`config.mk`:
```
export PLATFORM = asap7
export DESIGN_NAME = axil_mmio_slot_bridge_flat
export DESIGN_NICKNAME = d
export VERILOG_FILES = /design/src/rtl/axil_mmio_slot_bridge_if.sv /design/src/rtl/axil_mmio_slot_bridge.sv /design/src/flat_wrapper.sv
export SDC_FILE = /design/constraint.sdc
export NUM_CORES = 1
export LEC_CHECK = 0
export BUFFER_PORTS_ARGS = -buffer_cell BUFx2_ASAP7_75t_R
export CAP_MARGIN = 15
export CORE_AREA = 1 1 25.9 26.1
export CORNER = TC
export DETAILED_ROUTE_END_ITERATION = 10
export DIE_AREA = 0 0 26.9 27.1
export GPL_TIMING_DRIVEN = 0
export HOLD_SLACK_MARGIN = 8.0
export MAX_ROUTING_LAYER = M5
export PLACE_DENSITY = 0.64
export SKIP_CTS_REPAIR_TIMING = 1
export SYNTH_ARGS = -nofsm -noshare
export SYNTH_HDL_FRONTEND = slang
export SYNTH_SLANG_ARGS = --single-unit
```
`constraint.sdc`:
```
# times in ps, capacitances in fF
create_clock -name aclk -period 355 [get_ports aclk]
set_clock_uncertainty 10 [all_clocks]
set_input_delay 71 -clock aclk [delete_from_list [all_inputs] [get_ports aclk]]
set_output_delay 71 -clock aclk [all_outputs]
set_load 2 [all_outputs]
```
`src/rtl/axil_mmio_slot_bridge_if.sv`:
```
`default_nettype none
// +----------------------------------------------------------------------------+
// | axil_mmio_slot_bridge_if                                                   |
// | AXI4-Lite bus bundle between the main-bus interconnect and the slot bridge |
// | Rev 1.0 - initial release                                                  |
// +----------------------------------------------------------------------------+
interface axil_mmio_slot_bridge_if;
  logic [31:0] awaddr;
  logic [2:0]  awprot;
  logic        awvalid;
  logic        awready;
  logic [31:0] wdata;
  logic [3:0]  wstrb;
  logic        wvalid;
  logic        wready;
  logic [1:0]  bresp;
  logic        bvalid;
  logic        bready;
  logic [31:0] araddr;
  logic [2:0]  arprot;
  logic        arvalid;
  logic        arready;
  logic [31:0] rdata;
  logic [1:0]  rresp;
  logic        rvalid;
  logic        rready;

  modport master (
    output awaddr, awprot, awvalid, wdata, wstrb, wvalid, bready,
           araddr, arprot, arvalid, rready,
    input  awready, wready, bresp, bvalid, arready, rdata, rresp, rvalid
  );

  modport slave (
    input  awaddr, awprot, awvalid, wdata, wstrb, wvalid, bready,
           araddr, arprot, arvalid, rready,
    output awready, wready, bresp, bvalid, arready, rdata, rresp, rvalid
  );
endinterface
`default_nettype wire

```
`src/rtl/axil_mmio_slot_bridge.sv`:
```
`default_nettype none
// +----------------------------------------------------------------------------+
// | axil_mmio_slot_bridge                                                      |
// | AXI4-Lite slave fanning out to NUM_SLOTS MMIO devices with round-robin     |
// | read/write arbitration. Optional access watchdog: MMIO_TIMEOUT_EN.         |
// | Rev 1.0 - initial release                                                  |
// +----------------------------------------------------------------------------+
module axil_mmio_slot_bridge #(
  parameter int          NUM_SLOTS      = 16,
  parameter int          REG_AW         = 8,
  parameter logic [15:0] BASE_HI        = 16'h4600,
  parameter int          TIMEOUT_CYCLES = 255
) (
  input  logic                      aclk,
  input  logic                      arst_n,
  axil_mmio_slot_bridge_if.slave    S_AXI,
  output logic [NUM_SLOTS-1:0]      slot_cs,
  output logic                      slot_read,
  output logic                      slot_write,
  output logic [REG_AW-1:0]         slot_reg_addr,
  output logic [31:0]               slot_wr_data,
  output logic [3:0]                slot_wstrb,
  input  logic [NUM_SLOTS*32-1:0]   slot_rd_data,
  input  logic [NUM_SLOTS-1:0]      slot_wr_done,
  input  logic [NUM_SLOTS-1:0]      slot_rd_done,
  input  logic [NUM_SLOTS-1:0]      slot_slave_error,
  input  logic [NUM_SLOTS-1:0]      slot_decode_error
);

  localparam logic [1:0] c_RESP_OKAY   = 2'b00;
  localparam logic [1:0] c_RESP_SLVERR = 2'b10;
  localparam logic [1:0] c_RESP_DECERR = 2'b11;

  typedef enum logic [2:0] {
    ST_IDLE      = 3'd0,
    ST_WR_ACCESS = 3'd1,
    ST_WR_RESP   = 3'd2,
    ST_RD_ACCESS = 3'd3,
    ST_RD_RESP   = 3'd4
  } state_t;

  state_t                state_q, state_d;
  logic                  aw_cap_q, aw_cap_d;
  logic                  w_cap_q, w_cap_d;
  logic                  ar_pend_q, ar_pend_d;
  logic                  rr_pri_q, rr_pri_d;
  logic [31:0]           awaddr_q, awaddr_d;
  logic [31:0]           wdata_q, wdata_d;
  logic [3:0]            wstrb_q, wstrb_d;
  logic [31:0]           araddr_q, araddr_d;
  logic                  awready_q, awready_d;
  logic                  wready_q, wready_d;
  logic                  arready_q, arready_d;
  logic                  bvalid_q, bvalid_d;
  logic [1:0]            bresp_q, bresp_d;
  logic                  rvalid_q, rvalid_d;
  logic [1:0]            rresp_q, rresp_d;
  logic [31:0]           rdata_q, rdata_d;
  logic [NUM_SLOTS-1:0]  slot_cs_q, slot_cs_d;
  logic                  slot_read_q, slot_read_d;
  logic                  slot_write_q, slot_write_d;
  logic [REG_AW-1:0]     slot_reg_addr_q, slot_reg_addr_d;
  logic [31:0]           slot_wr_data_q, slot_wr_data_d;
  logic [3:0]            slot_wstrb_q, slot_wstrb_d;

  logic        aw_hs, w_hs, ar_hs;
  logic        wr_elig, rd_elig, grant_wr, grant_rd;
  logic [31:0] cur_awaddr, cur_wdata, cur_araddr;
  logic [3:0]  cur_wstrb;
  logic        sel_wr_done, sel_rd_done;
  logic [1:0]  sel_resp;
  logic [31:0] sel_rd_data;

  function automatic logic dec_hit(input logic [31:0] a);
    return (a[31:16] == BASE_HI) && ({1'b0, a[15:8]} < 9'(NUM_SLOTS));
  endfunction

  assign aw_hs = S_AXI.awvalid && awready_q;
  assign w_hs  = S_AXI.wvalid  && wready_q;
  assign ar_hs = S_AXI.arvalid && arready_q;

  // Same-cycle handshakes count, so AW/W/AR arriving together are arbitrated at once.
  assign cur_awaddr = aw_cap_q  ? awaddr_q : S_AXI.awaddr;
  assign cur_wdata  = w_cap_q   ? wdata_q  : S_AXI.wdata;
  assign cur_wstrb  = w_cap_q   ? wstrb_q  : S_AXI.wstrb;
  assign cur_araddr = ar_pend_q ? araddr_q : S_AXI.araddr;

  assign wr_elig  = (aw_cap_q || aw_hs) && (w_cap_q || w_hs);
  assign rd_elig  = ar_pend_q || ar_hs;
  assign grant_wr = (state_q == ST_IDLE) && wr_elig && (!rd_elig || !rr_pri_q);
  assign grant_rd = (state_q == ST_IDLE) && rd_elig && !grant_wr;

  // Masking with the registered chip select discards strays from other slots.
  assign sel_wr_done = |(slot_wr_done & slot_cs_q);
  assign sel_rd_done = |(slot_rd_done & slot_cs_q);
  assign sel_resp    = |(slot_slave_error & slot_cs_q)  ? c_RESP_SLVERR :
                       |(slot_decode_error & slot_cs_q) ? c_RESP_DECERR : c_RESP_OKAY;

  always_comb begin
    sel_rd_data = '0;
    for (int i = 0; i < NUM_SLOTS; i++) begin
      if (slot_cs_q[i]) sel_rd_data = sel_rd_data | slot_rd_data[32*i +: 32];
    end
  end

`ifdef MMIO_TIMEOUT_EN
  localparam int c_TMO_W = (TIMEOUT_CYCLES > 1) ? $clog2(TIMEOUT_CYCLES + 1) : 1;
  logic [c_TMO_W-1:0] tmo_cnt_q, tmo_cnt_d;
  logic               tmo_expired;
  assign tmo_expired = (tmo_cnt_q == c_TMO_W'(TIMEOUT_CYCLES - 1));
`endif

  always_comb begin
    state_d         = state_q;
    aw_cap_d        = aw_cap_q;
    w_cap_d         = w_cap_q;
    ar_pend_d       = ar_pend_q;
    rr_pri_d        = rr_pri_q;
    awaddr_d        = awaddr_q;
    wdata_d         = wdata_q;
    wstrb_d         = wstrb_q;
    araddr_d        = araddr_q;
    bvalid_d        = bvalid_q;
    bresp_d         = bresp_q;
    rvalid_d        = rvalid_q;
    rresp_d         = rresp_q;
    rdata_d         = rdata_q;
    slot_cs_d       = slot_cs_q;
    slot_read_d     = slot_read_q;
    slot_write_d    = slot_write_q;
    slot_reg_addr_d = slot_reg_addr_q;
    slot_wr_data_d  = slot_wr_data_q;
    slot_wstrb_d    = slot_wstrb_q;
`ifdef MMIO_TIMEOUT_EN
    tmo_cnt_d       = tmo_cnt_q;
`endif

    if (aw_hs) begin
      aw_cap_d = 1'b1;
      awaddr_d = S_AXI.awaddr;
    end
    if (w_hs) begin
      w_cap_d = 1'b1;
      wdata_d = S_AXI.wdata;
      wstrb_d = S_AXI.wstrb;
    end
    if (ar_hs) araddr_d = S_AXI.araddr;

    case (state_q)
      ST_IDLE: begin
`ifdef MMIO_TIMEOUT_EN
        tmo_cnt_d = '0;
`endif
        // An AR accepted alongside a winning write is parked until the write retires.
        if (ar_hs && !grant_rd) ar_pend_d = 1'b1;
        if (grant_wr) begin
          rr_pri_d = !rr_pri_q;
          if (dec_hit(cur_awaddr)) begin
            state_d         = ST_WR_ACCESS;
            slot_cs_d       = NUM_SLOTS'(1) << cur_awaddr[15:8];
            slot_write_d    = 1'b1;
            slot_reg_addr_d = cur_awaddr[REG_AW-1:0];
            slot_wr_data_d  = cur_wdata;
            slot_wstrb_d    = cur_wstrb;
          end else begin
            state_d  = ST_WR_RESP;
            bvalid_d = 1'b1;
            bresp_d  = c_RESP_DECERR;
          end
        end else if (grant_rd) begin
          rr_pri_d  = !rr_pri_q;
          ar_pend_d = 1'b0;
          if (dec_hit(cur_araddr)) begin
            state_d         = ST_RD_ACCESS;
            slot_cs_d       = NUM_SLOTS'(1) << cur_araddr[15:8];
            slot_read_d     = 1'b1;
            slot_reg_addr_d = cur_araddr[REG_AW-1:0];
          end else begin
            state_d  = ST_RD_RESP;
            rvalid_d = 1'b1;
            rresp_d  = c_RESP_DECERR;
            rdata_d  = '0;
          end
        end
      end
      ST_WR_ACCESS: begin
        if (sel_wr_done) begin
          state_d      = ST_WR_RESP;
          slot_cs_d    = '0;
          slot_write_d = 1'b0;
          bvalid_d     = 1'b1;
          bresp_d      = sel_resp;
        end
`ifdef MMIO_TIMEOUT_EN
        else if (tmo_expired) begin
          state_d      = ST_WR_RESP;
          slot_cs_d    = '0;
          slot_write_d = 1'b0;
          bvalid_d     = 1'b1;
          bresp_d      = c_RESP_SLVERR;
        end else begin
          tmo_cnt_d = tmo_cnt_q + 1'b1;
        end
`endif
      end
      ST_WR_RESP: begin
        if (S_AXI.bready) begin
          state_d  = ST_IDLE;
          bvalid_d = 1'b0;
          aw_cap_d = 1'b0;
          w_cap_d  = 1'b0;
        end
      end
      ST_RD_ACCESS: begin
        if (sel_rd_done) begin
          state_d     = ST_RD_RESP;
          slot_cs_d   = '0;
          slot_read_d = 1'b0;
          rvalid_d    = 1'b1;
          rresp_d     = sel_resp;
          rdata_d     = sel_rd_data;
        end
`ifdef MMIO_TIMEOUT_EN
        else if (tmo_expired) begin
          state_d     = ST_RD_RESP;
          slot_cs_d   = '0;
          slot_read_d = 1'b0;
          rvalid_d    = 1'b1;
          rresp_d     = c_RESP_SLVERR;
          rdata_d     = '0;
        end else begin
          tmo_cnt_d = tmo_cnt_q + 1'b1;
        end
`endif
      end
      ST_RD_RESP: begin
        if (S_AXI.rready) begin
          state_d  = ST_IDLE;
          rvalid_d = 1'b0;
        end
      end
      default: state_d = ST_IDLE;
    endcase

    awready_d = (state_d == ST_IDLE) && !aw_cap_d;
    wready_d  = (state_d == ST_IDLE) && !w_cap_d;
    arready_d = (state_d == ST_IDLE) && !aw_cap_d && !w_cap_d && !ar_pend_d;
  end

  always_ff @(posedge aclk or negedge arst_n) begin
    if (!arst_n) begin
      state_q         <= ST_IDLE;
      aw_cap_q        <= 1'b0;
      w_cap_q         <= 1'b0;
      ar_pend_q       <= 1'b0;
      rr_pri_q        <= 1'b0;
      awaddr_q        <= '0;
      wdata_q         <= '0;
      wstrb_q         <= '0;
      araddr_q        <= '0;
      awready_q       <= 1'b0;
      wready_q        <= 1'b0;
      arready_q       <= 1'b0;
      bvalid_q        <= 1'b0;
      bresp_q         <= '0;
      rvalid_q        <= 1'b0;
      rresp_q         <= '0;
      rdata_q         <= '0;
      slot_cs_q       <= '0;
      slot_read_q     <= 1'b0;
      slot_write_q    <= 1'b0;
      slot_reg_addr_q <= '0;
      slot_wr_data_q  <= '0;
      slot_wstrb_q    <= '0;
`ifdef MMIO_TIMEOUT_EN
      tmo_cnt_q       <= '0;
`endif
    end else begin
      state_q         <= state_d;
      aw_cap_q        <= aw_cap_d;
      w_cap_q         <= w_cap_d;
      ar_pend_q       <= ar_pend_d;
      rr_pri_q        <= rr_pri_d;
      awaddr_q        <= awaddr_d;
      wdata_q         <= wdata_d;
      wstrb_q         <= wstrb_d;
      araddr_q        <= araddr_d;
      awready_q       <= awready_d;
      wready_q        <= wready_d;
      arready_q       <= arready_d;
      bvalid_q        <= bvalid_d;
      bresp_q         <= bresp_d;
      rvalid_q        <= rvalid_d;
      rresp_q         <= rresp_d;
      rdata_q         <= rdata_d;
      slot_cs_q       <= slot_cs_d;
      slot_read_q     <= slot_read_d;
      slot_write_q    <= slot_write_d;
      slot_reg_addr_q <= slot_reg_addr_d;
      slot_wr_data_q  <= slot_wr_data_d;
      slot_wstrb_q    <= slot_wstrb_d;
`ifdef MMIO_TIMEOUT_EN
      tmo_cnt_q       <= tmo_cnt_d;
`endif
    end
  end

  assign S_AXI.awready = awready_q;
  assign S_AXI.wready  = wready_q;
  assign S_AXI.arready = arready_q;
  assign S_AXI.bvalid  = bvalid_q;
  assign S_AXI.bresp   = bresp_q;
  assign S_AXI.rvalid  = rvalid_q;
  assign S_AXI.rresp   = rresp_q;
  assign S_AXI.rdata   = rdata_q;
  assign slot_cs       = slot_cs_q;
  assign slot_read     = slot_read_q;
  assign slot_write    = slot_write_q;
  assign slot_reg_addr = slot_reg_addr_q;
  assign slot_wr_data  = slot_wr_data_q;
  assign slot_wstrb    = slot_wstrb_q;

  // Protection bits and the address bits between the register and slot fields carry no meaning here.
  logic unused_ok;
  assign unused_ok = ^{S_AXI.awprot, S_AXI.arprot, cur_awaddr, cur_araddr, 32'(TIMEOUT_CYCLES)};

endmodule
`default_nettype wire
```
`src/flat_wrapper.sv`:
```
// flat-port wrapper written by rule: the top's interface ports become plain ports
module axil_mmio_slot_bridge_flat 
#(
  parameter int          NUM_SLOTS      = 16,
  parameter int          REG_AW         = 8,
  parameter logic [15:0] BASE_HI        = 16'h4600,
  parameter int          TIMEOUT_CYCLES = 255
)
  (aclk, arst_n, slot_cs, slot_read, slot_write, slot_reg_addr, slot_wr_data, slot_wstrb, slot_rd_data, slot_wr_done, slot_rd_done, slot_slave_error, slot_decode_error, S_AXI_awaddr, S_AXI_awprot, S_AXI_awvalid, S_AXI_wdata, S_AXI_wstrb, S_AXI_wvalid, S_AXI_bready, S_AXI_araddr, S_AXI_arprot, S_AXI_arvalid, S_AXI_rready, S_AXI_awready, S_AXI_wready, S_AXI_bresp, S_AXI_bvalid, S_AXI_arready, S_AXI_rdata, S_AXI_rresp, S_AXI_rvalid);
  axil_mmio_slot_bridge_if S_AXI_i ();
  input  logic aclk;
  input  logic arst_n;
  output logic [NUM_SLOTS-1:0] slot_cs;
  output logic slot_read;
  output logic slot_write;
  output logic [REG_AW-1:0] slot_reg_addr;
  output logic [31:0] slot_wr_data;
  output logic [3:0] slot_wstrb;
  input  logic [NUM_SLOTS*32-1:0] slot_rd_data;
  input  logic [NUM_SLOTS-1:0] slot_wr_done;
  input  logic [NUM_SLOTS-1:0] slot_rd_done;
  input  logic [NUM_SLOTS-1:0] slot_slave_error;
  input  logic [NUM_SLOTS-1:0] slot_decode_error;
  input wire logic [$bits(S_AXI_i.awaddr)-1:0] S_AXI_awaddr;
  input wire logic [$bits(S_AXI_i.awprot)-1:0] S_AXI_awprot;
  input wire logic [$bits(S_AXI_i.awvalid)-1:0] S_AXI_awvalid;
  input wire logic [$bits(S_AXI_i.wdata)-1:0] S_AXI_wdata;
  input wire logic [$bits(S_AXI_i.wstrb)-1:0] S_AXI_wstrb;
  input wire logic [$bits(S_AXI_i.wvalid)-1:0] S_AXI_wvalid;
  input wire logic [$bits(S_AXI_i.bready)-1:0] S_AXI_bready;
  input wire logic [$bits(S_AXI_i.araddr)-1:0] S_AXI_araddr;
  input wire logic [$bits(S_AXI_i.arprot)-1:0] S_AXI_arprot;
  input wire logic [$bits(S_AXI_i.arvalid)-1:0] S_AXI_arvalid;
  input wire logic [$bits(S_AXI_i.rready)-1:0] S_AXI_rready;
  output wire logic [$bits(S_AXI_i.awready)-1:0] S_AXI_awready;
  output wire logic [$bits(S_AXI_i.wready)-1:0] S_AXI_wready;
  output wire logic [$bits(S_AXI_i.bresp)-1:0] S_AXI_bresp;
  output wire logic [$bits(S_AXI_i.bvalid)-1:0] S_AXI_bvalid;
  output wire logic [$bits(S_AXI_i.arready)-1:0] S_AXI_arready;
  output wire logic [$bits(S_AXI_i.rdata)-1:0] S_AXI_rdata;
  output wire logic [$bits(S_AXI_i.rresp)-1:0] S_AXI_rresp;
  output wire logic [$bits(S_AXI_i.rvalid)-1:0] S_AXI_rvalid;
  assign S_AXI_i.awaddr = S_AXI_awaddr;
  assign S_AXI_i.awprot = S_AXI_awprot;
  assign S_AXI_i.awvalid = S_AXI_awvalid;
  assign S_AXI_i.wdata = S_AXI_wdata;
  assign S_AXI_i.wstrb = S_AXI_wstrb;
  assign S_AXI_i.wvalid = S_AXI_wvalid;
  assign S_AXI_i.bready = S_AXI_bready;
  assign S_AXI_i.araddr = S_AXI_araddr;
  assign S_AXI_i.arprot = S_AXI_arprot;
  assign S_AXI_i.arvalid = S_AXI_arvalid;
  assign S_AXI_i.rready = S_AXI_rready;
  assign S_AXI_awready = S_AXI_i.awready;
  assign S_AXI_wready = S_AXI_i.wready;
  assign S_AXI_bresp = S_AXI_i.bresp;
  assign S_AXI_bvalid = S_AXI_i.bvalid;
  assign S_AXI_arready = S_AXI_i.arready;
  assign S_AXI_rdata = S_AXI_i.rdata;
  assign S_AXI_rresp = S_AXI_i.rresp;
  assign S_AXI_rvalid = S_AXI_i.rvalid;
  axil_mmio_slot_bridge #(.NUM_SLOTS(NUM_SLOTS), .REG_AW(REG_AW), .BASE_HI(BASE_HI), .TIMEOUT_CYCLES(TIMEOUT_CYCLES)) u_core (.aclk(aclk), .arst_n(arst_n), .S_AXI(S_AXI_i), .slot_cs(slot_cs), .slot_read(slot_read), .slot_write(slot_write), .slot_reg_addr(slot_reg_addr), .slot_wr_data(slot_wr_data), .slot_wstrb(slot_wstrb), .slot_rd_data(slot_rd_data), .slot_wr_done(slot_wr_done), .slot_rd_done(slot_rd_done), .slot_slave_error(slot_slave_error), .slot_decode_error(slot_decode_error));
endmodule
```
==> results of run 1 <==
worst max-delay path, delay by kind of cell (launching register included):
family | cells | cell delay [ps]
compound gates | 3 | 129
flops | 1 | 81
simple gates | 2 | 100
buf+inv | 2 | 48
through the flow:
stage                     setup slack (ps)  instance area [sq um]  hold WS (ps)  setup TNS (ps)
after detailed placement             -70.2                    274          47.0           -5300
after global placement                -130                    273          46.9          -27732
after floorplan                      -16.3                    210          39.8            -163
final                                -26.4                    297          13.3           -1609
after global routing                 -33.1                    297          10.8           -2555
after CTS                            -70.8                    279         -9.61           -5361
per-layer routing:
metal | part of all wire (%) | wire length [um]
M2 | 31 | 3860
M3 | 41 | 5100
M4 | 21 | 2630
M5 | 6.6 | 816
M6 | 0 | 0
M7 | 0 | 0
power by group through the flow:
stage               logic [W]  registers, W  clock network (W)
finish                0.00313       0.00117           0.000597
global route          0.00319       0.00119           0.000619
CTS                   0.00286       0.00117           0.000599
detailed placement    0.00285       0.00118                  0
global placement      0.00284       0.00118                  0
floorplan             0.00213       0.00116                  0
path summary, 6_finish.rpt:
path,depth (start not counted),endpoint,start,slack [ps]
worst min register to register,1,u_core.S_AXI.rdata[12],u_core.S_AXI.rdata[12],46
worst max register to register,7,u_core.slot_cs[14],u_core.aw_cap_q,-26
min in group asynchronous,3,u_core.slot_reg_addr[2],arst_n,19
max in group asynchronous,5,u_core.S_AXI.rdata[13],arst_n,147
worst max-delay path,7,u_core.slot_cs[14],u_core.aw_cap_q,-26
worst min-delay path,3,u_core.awaddr_q[31],S_AXI_awaddr[31],13
cell usage after synthesis:
| library cell | number |
|---|---|
| AND2x2 | 18 |
| AND3x1 | 18 |
| AND4x1 | 9 |
| AND5x1 | 4 |
| AO21x1 | 148 |
| AO221x1 | 47 |
| AO221x2 | 1 |
| AO222x2 | 1 |
| AO22x1 | 241 |
| AO31x2 | 1 |
| AO32x1 | 17 |
| AOI211x1 | 7 |
| AOI21x1 | 4 |
| AOI221x1 | 2 |
| AOI22x1 | 9 |
| BUFx2 | 120 |
| BUFx3 | 1 |
| BUFx4f | 1 |
| BUFx6f | 1 |
| DFFASRHQNx1 | 210 |
| INVx1 | 172 |
| INVx2 | 1 |
| NAND2x1 | 60 |
| NAND2x2 | 1 |
| NAND3x1 | 2 |
| NOR2x1 | 149 |
| NOR3x1 | 1 |
| OA211x2 | 12 |
| OA21x2 | 49 |
| OA22x2 | 1 |
| OA33x2 | 1 |
| OAI21x1 | 9 |
| OAI22x1 | 32 |
| OR2x2 | 3 |
| OR3x1 | 15 |
| OR4x1 | 82 |
| OR4x2 | 1 |
| OR5x1 | 6 |
| TIEHIx1 | 1 |
| XNOR2x2 | 1 |
layout make-up:
class                   count  area share, %
plain buffers             122           4.25
clock buffers              21           1.83
clock inverters             2          0.103
inverters                 173           2.57
multi-input cells         952           35.8
flip-flops and latches    210           26.8
well taps                 184           1.81
tie cells                 210           3.09
repair buffers            926           23.8
cell usage in the layout (no fill, tap or decap), types with 18 or more instances in the layout:
master | Yosys | final
NAND2x2 | 1 | 32
OR4x1 | 82 | 82
BUFx2 | 120 | 943
OAI22x1 | 32 | 32
INVx1 | 172 | 169
OA21x2 | 49 | 49
NAND2x1 | 60 | 29
BUFx3 | 1 | 49
AND3x1 | 18 | 18
DFFASRHQNx1 | 210 | 210
AO22x1 | 241 | 241
AO221x1 | 47 | 47
AND2x2 | 18 | 18
AO21x1 | 148 | 148
TIEHIx1 | 1 | 210
BUFx6f | 1 | 33
NOR2x1 | 149 | 148
sequential cells by signal (all words and copies together) (netlist names), 2 cells and up:
name                  count
u_core.S_AXI.bresp        2
u_core.S_AXI.rdata       32
u_core.S_AXI.rresp        2
u_core.araddr_q          32
u_core.awaddr_q          32
u_core.slot_cs           16
u_core.slot_reg_addr      8
u_core.slot_wr_data      32
u_core.slot_wstrb         4
u_core.state_q            3
u_core.wdata_q           32
u_core.wstrb_q            4
kinds of logic (layout without fill, tap and decap cells):
| logic type | Yosys count | count (layout) | share of synthesized area [%] |
|---|---|---|---|
| buffers and inverters | 296 | 1244 | 8.32 |
| and+or+nand+nor | 369 | 369 | 17.1 |
| xor gates and xnor gates | 1 | 1 | 0.0800 |
| other | 1 | 210 | 0.0218 |
| AOI/OAI and AO/OA | 582 | 582 | 34.8 |
| DFF | 210 | 210 | 39.7 |
==> metrics.cfg, run 1 <==
[status]
outcome=complete, but fails checks
violations=setup timing

[power_and_ir_drop]
pwr_density_cell_nw_per_um2=16500
peakVddDrop_v=0.00539
p_switching_w=0.00212
switching_share_pct=43.2
combPwrFrac_pct=63.9
p_leak_nw=255
clkPwrFrac_pct=12.2
p_seq_share_pct=23.9
p_total_w=0.00490
intPower_w=0.00279

[worst_setup_path]
critPathKind=flop to flop
cp.required_ps=420
cp_cell_sequence=INVx3 > OR5x1 > AO222x2 > OA211x2 > OR4x2 > BUFx6f > AO32x1
slowest_delay_ps=81
path_max_fanout=10
crit_slowest_cell=DFFASRHQNx1
critPathLaunchType=flop
cp-end-kind=flop
cp.arrival_ps=446

[route]
firstDrtPassIters=4
vias_per_cell=8.47
avgRoutedWirePerCell_um=4.43
num_vias=23700
remaining_drc_errors=0
drt_iter0_drc=639
ant_nets=0
routed_wl_um=12400

[clocking]
insertion_delay_ps=84
htreeDepth=1
cts_buffer_depth=3
cts_root_buf=BUFx8
clk_pin_slew_ps=16
cts_tree=built
clock-sinks=210
numCtsBuffers=15

[timing]
period_needed_ps=381
tightest_slew_ps=160
setup_ws_ps=-26.4
drv_slew=0
maxSlewHeadroom_pct=49.9
max_freq_mhz=2620
finalCritPeriodShare_pct=107
finalHoldViolations=0
rsz0062_at_grt=true
finalSetupViolCount=96

[synthesis]
synth_top_cell_by_area=DFFASRHQNx1
yosysSeqAreaShare_pct=39.7
yosys-top-cells-area=DFFASRHQNx1 40%, AO22x1 16%, NOR2x1 6.5%, AO21x1 6.5%, BUFx2 4.4%
syn-instance-count=1459
ys_warn_count=1
syn_area_sq_um=200
synth_top_area_share_pct=39.7
ys_types=40
syn_avg_cell_area_sq_um=0.137
ys_ff_latch=210

[finish]
drive_gt1_share_pct=45.8
fill_cells=3274
nets=3299
register_area_sq_um=79.6
multiInputGateArea_sq_um=106
num_antenna_cells=0
utilization_pct=48.1
fin_cells=2800
syn_to_final_growth_pct=48.1

[global_routing]
m4_usage_pct=14.8
overflow=0
grt_max_degree=76
grt_pass1_vias=19800
grt_util_m3_pct=34.0
grt_use_total_pct=25.1
grt_first_pass_wirelength_um=15900
grt_util_m2_pct=40.5
busiest_layer=M2

[job]
maxCapViolCount=0

[floorplanning]
die_area_sq_um=729
fp-row-count=92
die_w_um=26.9
core_area_sq_um=617
io_pins=792
dieHeight_um=27.1
start_util_pct=32.5

[place]
hpwl_um=10200
gp_congestion=0.949
dp_cells=2638
port_buffers=784

[min_path]
hp-class=primary input to flop

No activity file was read; power rests on OpenSTA's default activity.
==> run 2, diff against run 1 <==
--- a/config.mk
+++ b/config.mk
@@ -6,15 +6,15 @@
 export NUM_CORES = 1
 export LEC_CHECK = 0
 export BUFFER_PORTS_ARGS = -buffer_cell BUFx2_ASAP7_75t_R
-export CAP_MARGIN = 15
-export CORE_AREA = 1 1 25.9 26.1
+export CAP_MARGIN = 20
+export CORE_AREA = 1 1 26.3 26.5
 export CORNER = TC
 export DETAILED_ROUTE_END_ITERATION = 10
-export DIE_AREA = 0 0 26.9 27.1
+export DIE_AREA = 0 0 27.3 27.5
 export GPL_TIMING_DRIVEN = 0
 export HOLD_SLACK_MARGIN = 8.0
 export MAX_ROUTING_LAYER = M5
-export PLACE_DENSITY = 0.64
+export PLACE_DENSITY = 0.6
 export SKIP_CTS_REPAIR_TIMING = 1
 export SYNTH_ARGS = -nofsm -noshare
 export SYNTH_HDL_FRONTEND = slang
==> constraint.sdc (replaced) <==
# times in ps, capacitances in fF
create_clock -name aclk -period 380 [get_ports aclk]
set_clock_uncertainty 10 [all_clocks]
set_input_delay 76 -clock aclk [delete_from_list [all_inputs] [get_ports aclk]]
set_output_delay 76 -clock aclk [all_outputs]
set_load 2 [all_outputs]
==> metrics.cfg, run 2 (synthesis gave the netlist of run 1 again) <==
[status]
outcome=complete, but fails checks  ; unchanged
violations=setup timing  ; unchanged

[timing]
finalCritPeriodShare_pct=106  ; was 107%
max_freq_mhz=2490  ; was 2620 MHz
drv_slew=0  ; unchanged
setup_ws_ps=-21.3  ; was -26.4 ps
hold_slack_ps=12.3  ; was 13.3 ps
finalSetupViolCount=48  ; was 96
period_needed_ps=401  ; was 381 ps
maxSlewHeadroom_pct=37.0  ; was 49.9%
tightest_slew_ps=201  ; was 160 ps
fin_tns_setup_ps=-766  ; was -1609 ps
rsz0062_at_grt=true  ; unchanged
finalHoldViolations=0  ; unchanged

[place]
placed_area_sq_um=275  ; was 274 sq um
dp_cells=2691  ; was 2638
port_buffers=784  ; unchanged
hpwl_um=10300  ; was 10200 um
gp_congestion=0.848  ; was 0.949
place_ws_ps=-57.3  ; was -70.2 ps

[floorplanning]
dieHeight_um=27.5  ; was 27.1 um
io_pins=792  ; unchanged
start_util_pct=31.3  ; was 32.5%
die_area_sq_um=751  ; was 729 sq um
die_w_um=27.3  ; was 26.9 um
fp-row-count=94  ; was 92
core_area_sq_um=641  ; was 617 sq um

[clocking]
cts_root_buf=BUFx8  ; unchanged
insertion_delay_ps=85  ; was 84 ps
numCtsBuffers=15  ; unchanged
clk_pin_slew_ps=15  ; was 16 ps
htreeDepth=1  ; unchanged
cts_buffer_depth=3  ; unchanged
cts_tree=built  ; unchanged
clock-sinks=210  ; unchanged

[min_path]
hold_end=u_core.awaddr_q[3]  ; was u_core.awaddr_q[31]
hp-class=primary input to flop  ; unchanged
holdPathStages=2  ; was 3
min-delay-start=S_AXI_awaddr[3]  ; was S_AXI_awaddr[31]

[worst_setup_path]
r2r-start=u_core.ar_pend_q  ; was u_core.aw_cap_q
r2r_cells=8  ; was 7
critPathKind=flop to flop  ; unchanged
crit_slowest_cell=DFFASRHQNx1  ; unchanged
r2r_slack_ps=-21  ; was -26 ps
slowest_delay_ps=77  ; was 81 ps
critical_path.most_common_cell=BUFx3
cp_top_family=simple AND/OR/NAND/NOR gates  ; was compound AO/OA/AOI/OAI gates
rr_endpoint=u_core.slot_cs[9]  ; was u_core.slot_cs[14]
critPathLaunchType=flop  ; unchanged
cp.arrival_ps=466  ; was 446 ps
cp.required_ps=444  ; was 420 ps
cp_cell_sequence=BUFx3 > OR4x1 > OR5x1 > AO221x2 > OA211x2 > OR4x2 > BUFx3 > AO32x1  ; was INVx3 > OR5x1 > AO222x2 > OA211x2 > OR4x2 > BUFx6f > AO32x1
cp-end-kind=flop  ; unchanged
critical_path_buf_inv_count=2  ; unchanged
path_max_fanout=6  ; was 10
crit_cells=8  ; was 7

[route]
ant_nets=0  ; unchanged
drt_iter0_drc=452  ; was 639
wl_m2_um=3990  ; was 3860 um
wl_m4_um=2670  ; was 2630 um
num_vias=23300  ; was 23700
routed_wl_um=12500  ; was 12400 um
remaining_drc_errors=0  ; unchanged
vias_per_cell=8.23  ; was 8.47
m3_length_um=5010  ; was 5100 um
firstDrtPassIters=5  ; was 4
avgRoutedWirePerCell_um=4.43  ; about the same

[power_and_ir_drop]
p_leak_nw=237  ; was 255 nW
peakVddDrop_v=0.00447  ; was 0.00539 V
switching_share_pct=44.1  ; was 43.2%
intPower_w=0.00252  ; was 0.00279 W
clkPwrFrac_pct=11.8  ; was 12.2%
pwr_density_cell_nw_per_um2=15500  ; was 16500 nW/um^2
p_switching_w=0.00199  ; was 0.00212 W
p_seq_share_pct=24.2  ; was 23.9%
combPwrFrac_pct=64.0  ; was 63.9%

[finish]
fin_cells=2828  ; was 2800
nets=3275  ; was 3299
fill_cells=3511  ; was 3274
drive_gt1_share_pct=44.3  ; was 45.8%
fin_area_sq_um=292  ; was 297 sq um
layout.cells.most_common=BUFx2  ; unchanged
layout_common_cells=962 x BUFx2, 241 x AO22x1, 210 x DFFASRHQNx1, 210 x TIEHIx1, 169 x INVx1  ; was 943 x BUFx2, 241 x AO22x1, 210 x DFFASRHQNx1, 210 x TIEHIx1, 169 x INVx1
multiInputGateArea_sq_um=105  ; was 106 sq um
register_area_sq_um=79.6  ; unchanged
num_antenna_cells=0  ; unchanged
syn_to_final_growth_pct=45.4  ; was 48.1%

[global_routing]
grt_pass1_vias=19500  ; was 19800
grt_first_pass_wirelength_um=16000  ; was 15900 um
grt_max_degree=84  ; was 76
grt_use_total_pct=24.8  ; was 25.1%
overflow=0  ; unchanged

[job]
maxCapViolCount=0  ; unchanged

run 2: cell types whose count changed in the layout (fill, tap and decap cells not counted), sizes merged:
cell	previous run	this run
BUF	1069	1042
INV	175	178
run 2: worst max path at each step:
stage | slack [ps] | from | to
after floorplan | 1 | S_AXI_arvalid | u_core.slot_wr_data[31]
after global placement | -125 | arst_n | u_core.S_AXI.rdata[14]
after detailed placement | -57 | u_core.ar_pend_q | u_core.slot_wr_data[4]
after CTS | -66 | u_core.ar_pend_q | u_core.slot_wr_data[4]
after global routing | -30 | u_core.ar_pend_q | u_core.S_AXI.rdata[5]
final | -21 | u_core.ar_pend_q | u_core.slot_cs[9]
run 2: through the flow:
step	power, W	util (%)
6_report	0.00452	45.5
5_1_grt	0.00461	45.5
4_1_cts	0.00434	43.7
3_5_place_dp	0.00380	42.9
3_3_place_gp	0.00379	42.7
2_1_floorplan	0.00307	-
run 2: area by class of cell:
cell class                      instances  area share [%]
Timing Repair Buffer                  907            23.3
Tie cell                              210            3.15
Sequential cell                       210            27.3
Inverter                              173            2.62
Buffer                                117            3.56
Multi-Input combinational cell        952            35.9
Tap cell                              236            2.36
Clock inverter                          5           0.165
Clock buffer                           18            1.67
run 2: metal layers:
layer	global-route usage [%]	vias up	share of wire [%]
M5	6.57	0	6.7
M4	14.9	606	21
M7	-	-	0
M3	32.7	2886	40
M2	41.1	12400	32
M1	-	7403	-
M6	-	0	0
run 2: power groups by stage:
stage	Clock [W]	Sequential [W]	Combinational [W]
floorplan	0	0.00108	0.00198
global placement	0	0.00111	0.00268
detailed placement	0	0.00111	0.00269
CTS	0.000536	0.00109	0.00271
global route	0.000553	0.00110	0.00295
finish	0.000534	0.00109	0.00289
run 2: worst reg2reg max path, delay by kind of cell, from the launching register on:
kind | cells | stage delay [ps]
AOI/OAI and AO/OA | 3 | 115
buffers and inverters | 2 | 57
DFF | 1 | 77
and+or+nand+nor | 3 | 136
==> run 3, diff against run 2 <==
--- a/config.mk
+++ b/config.mk
@@ -5,16 +5,17 @@
 export SDC_FILE = /design/constraint.sdc
 export NUM_CORES = 1
 export LEC_CHECK = 0
+export ABC_AREA = 1
 export BUFFER_PORTS_ARGS = -buffer_cell BUFx2_ASAP7_75t_R
 export CAP_MARGIN = 20
-export CORE_AREA = 1 1 26.3 26.5
+export CORE_AREA = 1 1 25.8 26
 export CORNER = TC
 export DETAILED_ROUTE_END_ITERATION = 10
-export DIE_AREA = 0 0 27.3 27.5
+export DIE_AREA = 0 0 26.8 27
 export GPL_TIMING_DRIVEN = 0
 export HOLD_SLACK_MARGIN = 8.0
 export MAX_ROUTING_LAYER = M5
-export PLACE_DENSITY = 0.6
+export PLACE_DENSITY = 0.63
 export SKIP_CTS_REPAIR_TIMING = 1
 export SYNTH_ARGS = -nofsm -noshare
 export SYNTH_HDL_FRONTEND = slang
==> metrics.cfg, run 3 <==
[worst_setup_path]
path_max_fanout=11  ; was 6
cp.arrival_ps=445  ; was 466 ps
r2r_slack_ps=0.8  ; was -21 ps
cp.required_ps=446  ; was 444 ps
critPathKind=flop to flop  ; unchanged
critPathLaunchType=flop  ; unchanged
cp-end-kind=flop  ; unchanged

[status]
outcome=finished clean  ; was complete, but fails checks

[timing]
rsz0062_at_grt=true  ; unchanged
max_freq_mhz=2640  ; was 2490 MHz
drv_slew=0  ; unchanged
finalHoldViolations=0  ; unchanged
hold_slack_ps=14.0  ; was 12.3 ps
fin_tns_setup_ps=0  ; was -766 ps
period_needed_ps=379  ; was 401 ps
tightest_slew_ps=160  ; was 201 ps
finalSetupViolCount=0  ; was 48
maxSlewHeadroom_pct=50.0  ; was 37.0%
finalCritPeriodShare_pct=99.8  ; was 106%

[route]
remaining_drc_errors=0  ; unchanged
firstDrtPassIters=4  ; was 5
routed_wl_um=12000  ; was 12500 um
ant_nets=0  ; unchanged
avgRoutedWirePerCell_um=4.18  ; was 4.43 um
drt_iter0_drc=600  ; was 452
vias_per_cell=8.03  ; was 8.23
num_vias=23000  ; was 23300

[clocking]
insertion_delay_ps=89  ; was 85 ps
clock-sinks=210  ; unchanged
numCtsBuffers=15  ; unchanged
cts_tree=built  ; unchanged
cts_buffer_depth=3  ; unchanged
cts_root_buf=BUFx8  ; unchanged
clk_pin_slew_ps=18  ; was 15 ps
htreeDepth=1  ; unchanged

[power_and_ir_drop]
intPower_w=0.00201  ; was 0.00252 W
p_seq_share_pct=28.9  ; was 24.2%
switching_share_pct=41.6  ; was 44.1%
clkPwrFrac_pct=16.2  ; was 11.8%
peakVddDrop_v=0.00484  ; was 0.00447 V
p_total_w=0.00345  ; was 0.00452 W
p_leak_nw=247  ; was 237 nW
pwr_density_cell_nw_per_um2=11500  ; was 15500 nW/um^2
p_switching_w=0.00144  ; was 0.00199 W
combPwrFrac_pct=55.0  ; was 64.0%

[synthesis]
synth_compound_area_share_pct=34.9  ; was 34.8%
yosysSeqAreaShare_pct=38.1  ; was 39.7%
ys_warn_count=1  ; unchanged
async_flop_share_pct=100  ; unchanged
synth_xor_area_share_pct=0.0768  ; was 0.0800%
syn_area_sq_um=209  ; was 200 sq um
synthAdderAreaFrac_pct=0  ; unchanged
syn_avg_cell_area_sq_um=0.138  ; was 0.137 sq um
syn-instance-count=1518  ; was 1459
synth_top_area_share_pct=38.1  ; was 39.7%
yosys.area_share.simple_pct=18.9  ; was 17.1%
ys.flop_type=DFFASRHQNx1  ; unchanged
ys_types=38  ; was 40
ys_ff_latch=210  ; unchanged
yosysMostFrequentCell=DFFASRHQNx1  ; was AO22x1
yosys-top-cells-area=DFFASRHQNx1 38%, AO22x1 11%, AO221x1 8.4%, AO21x1 6.2%, NOR2x1 5.7%  ; was DFFASRHQNx1 40%, AO22x1 16%, NOR2x1 6.5%, AO21x1 6.5%, BUFx2 4.4%
synth_comb_area_leader=compound AO/OA/AOI/OAI gates  ; unchanged
synth_common_cells=210 x DFFASRHQNx1, 176 x AO22x1, 165 x INVx1  ; was 241 x AO22x1, 210 x DFFASRHQNx1, 172 x INVx1
synth_top_cell_by_area=DFFASRHQNx1  ; unchanged

[finish]
fin_area_sq_um=301  ; was 292 sq um
drive_gt1_share_pct=45.0  ; was 44.3%
layout.cells.most_common=BUFx2  ; unchanged
num_antenna_cells=0  ; unchanged
syn_to_final_growth_pct=44.1  ; was 45.4%
nets=3367  ; was 3275
layout_common_cells=959 x BUFx2, 210 x DFFASRHQNx1, 210 x TIEHIx1  ; was 962 x BUFx2, 241 x AO22x1, 210 x DFFASRHQNx1, 210 x TIEHIx1, 169 x INVx1

[floorplanning]
start_util_pct=34.0  ; was 31.3%
die_w_um=26.8  ; was 27.3 um
io_pins=792  ; unchanged
dieHeight_um=27  ; was 27.5 um
core_area_sq_um=614  ; was 641 sq um
die_area_sq_um=724  ; was 751 sq um
fp-row-count=92  ; was 94

[global_routing]
grt_first_pass_wirelength_um=15700  ; was 16000 um
grt_util_m2_pct=38.4  ; was 41.1%
grt_use_total_pct=24.8  ; about the same
grt_max_degree=81  ; was 84
busiest_layer=M2  ; unchanged
grt_pass1_vias=20000  ; was 19500
overflow=0  ; unchanged
grt_util_m3_pct=34.4  ; was 32.7%
m4_usage_pct=10.4  ; was 14.9%

[place]
placed_area_sq_um=282  ; was 275 sq um
gp_congestion=0.817  ; was 0.848
hpwl_um=9950  ; was 10300 um
port_buffers=785  ; was 784

[job]
maxCapViolCount=0  ; unchanged

[min_path]
hp-class=primary input to flop  ; unchanged

-- run 3: layout make-up --
type                    count  area, sq um
flip-flops and latches    210         79.6
well taps                 184         5.37
clock buffers              20         5.10
tie cells                 210         9.19
multi-input cells        1021          113
clock inverters             5         1.04
inverters                 176         8.34
plain buffers             106         8.79
repair buffers            938         70.1
fillers                  3369          313
-- run 3: power by group through the flow --
stage               registers (W)  clock network [W]  logic [W]
finish                   0.000995           0.000557    0.00190
global route              0.00100           0.000579    0.00195
CTS                      0.000995           0.000560    0.00174
detailed placement        0.00101                  0    0.00174
global placement          0.00101                  0    0.00172
floorplan                0.000989                  0    0.00133
-- run 3: per-layer routing --
| metal | routed length (um) | part of all wire [%] | vias up |
|---|---|---|---|
| M1 | - | - | 7609 |
| M4 | 2040 | 17 | 645 |
| M7 | 0 | 0 | - |
| M2 | 3640 | 30 | 12200 |
| M3 | 5010 | 42 | 2567 |
| M5 | 1300 | 11 | 0 |
| M6 | 0 | 0 | 0 |
-- run 3: path summary, 6_finish.rpt --
check / endpoint / cells after the start / start
max in group asynchronous: u_core.S_AXI.rdata[8] / 5 / arst_n
min in group asynchronous: u_core.S_AXI.rdata[28] / 3 / arst_n
max reg2reg: u_core.S_AXI.rdata[13] / 8 / u_core.slot_cs[1]
min reg2reg: u_core.S_AXI.rresp[0] / 1 / u_core.S_AXI.rresp[0]
max: u_core.S_AXI.rdata[13] / 8 / u_core.slot_cs[1]
min: u_core.awaddr_q[29] / 3 / S_AXI_awaddr[29]
-- run 3: worst max-delay path, cell delays in order (launching register included) --
cell and delay, ps:
DFFASRHQNx1 71, INVx3 19, BUFx3 36, BUFx3 34
BUFx2 38, AO22x1 38, AO221x1 36, OR4x1 45
AO22x1 32
-- run 3: per-stage QoR --
stage               setup WS (ps)  utilization (%)  std cells
floorplan                    14.2                -       1727
global placement             -136             45.7       2696
detailed placement          -51.4             45.8       2698
CTS                         -90.3             46.8       2723
global route                -3.22             49.0       2870
finish                      0.787             49.0       2870
-- run 3: cells by family after synthesis --
kind of cell / Yosys count
XOR/XNOR: 1
other: 1
AO/OA/AOI/OAI: 612
buffers and inverters: 287
flip-flops: 210
AND/OR/NAND/NOR: 407
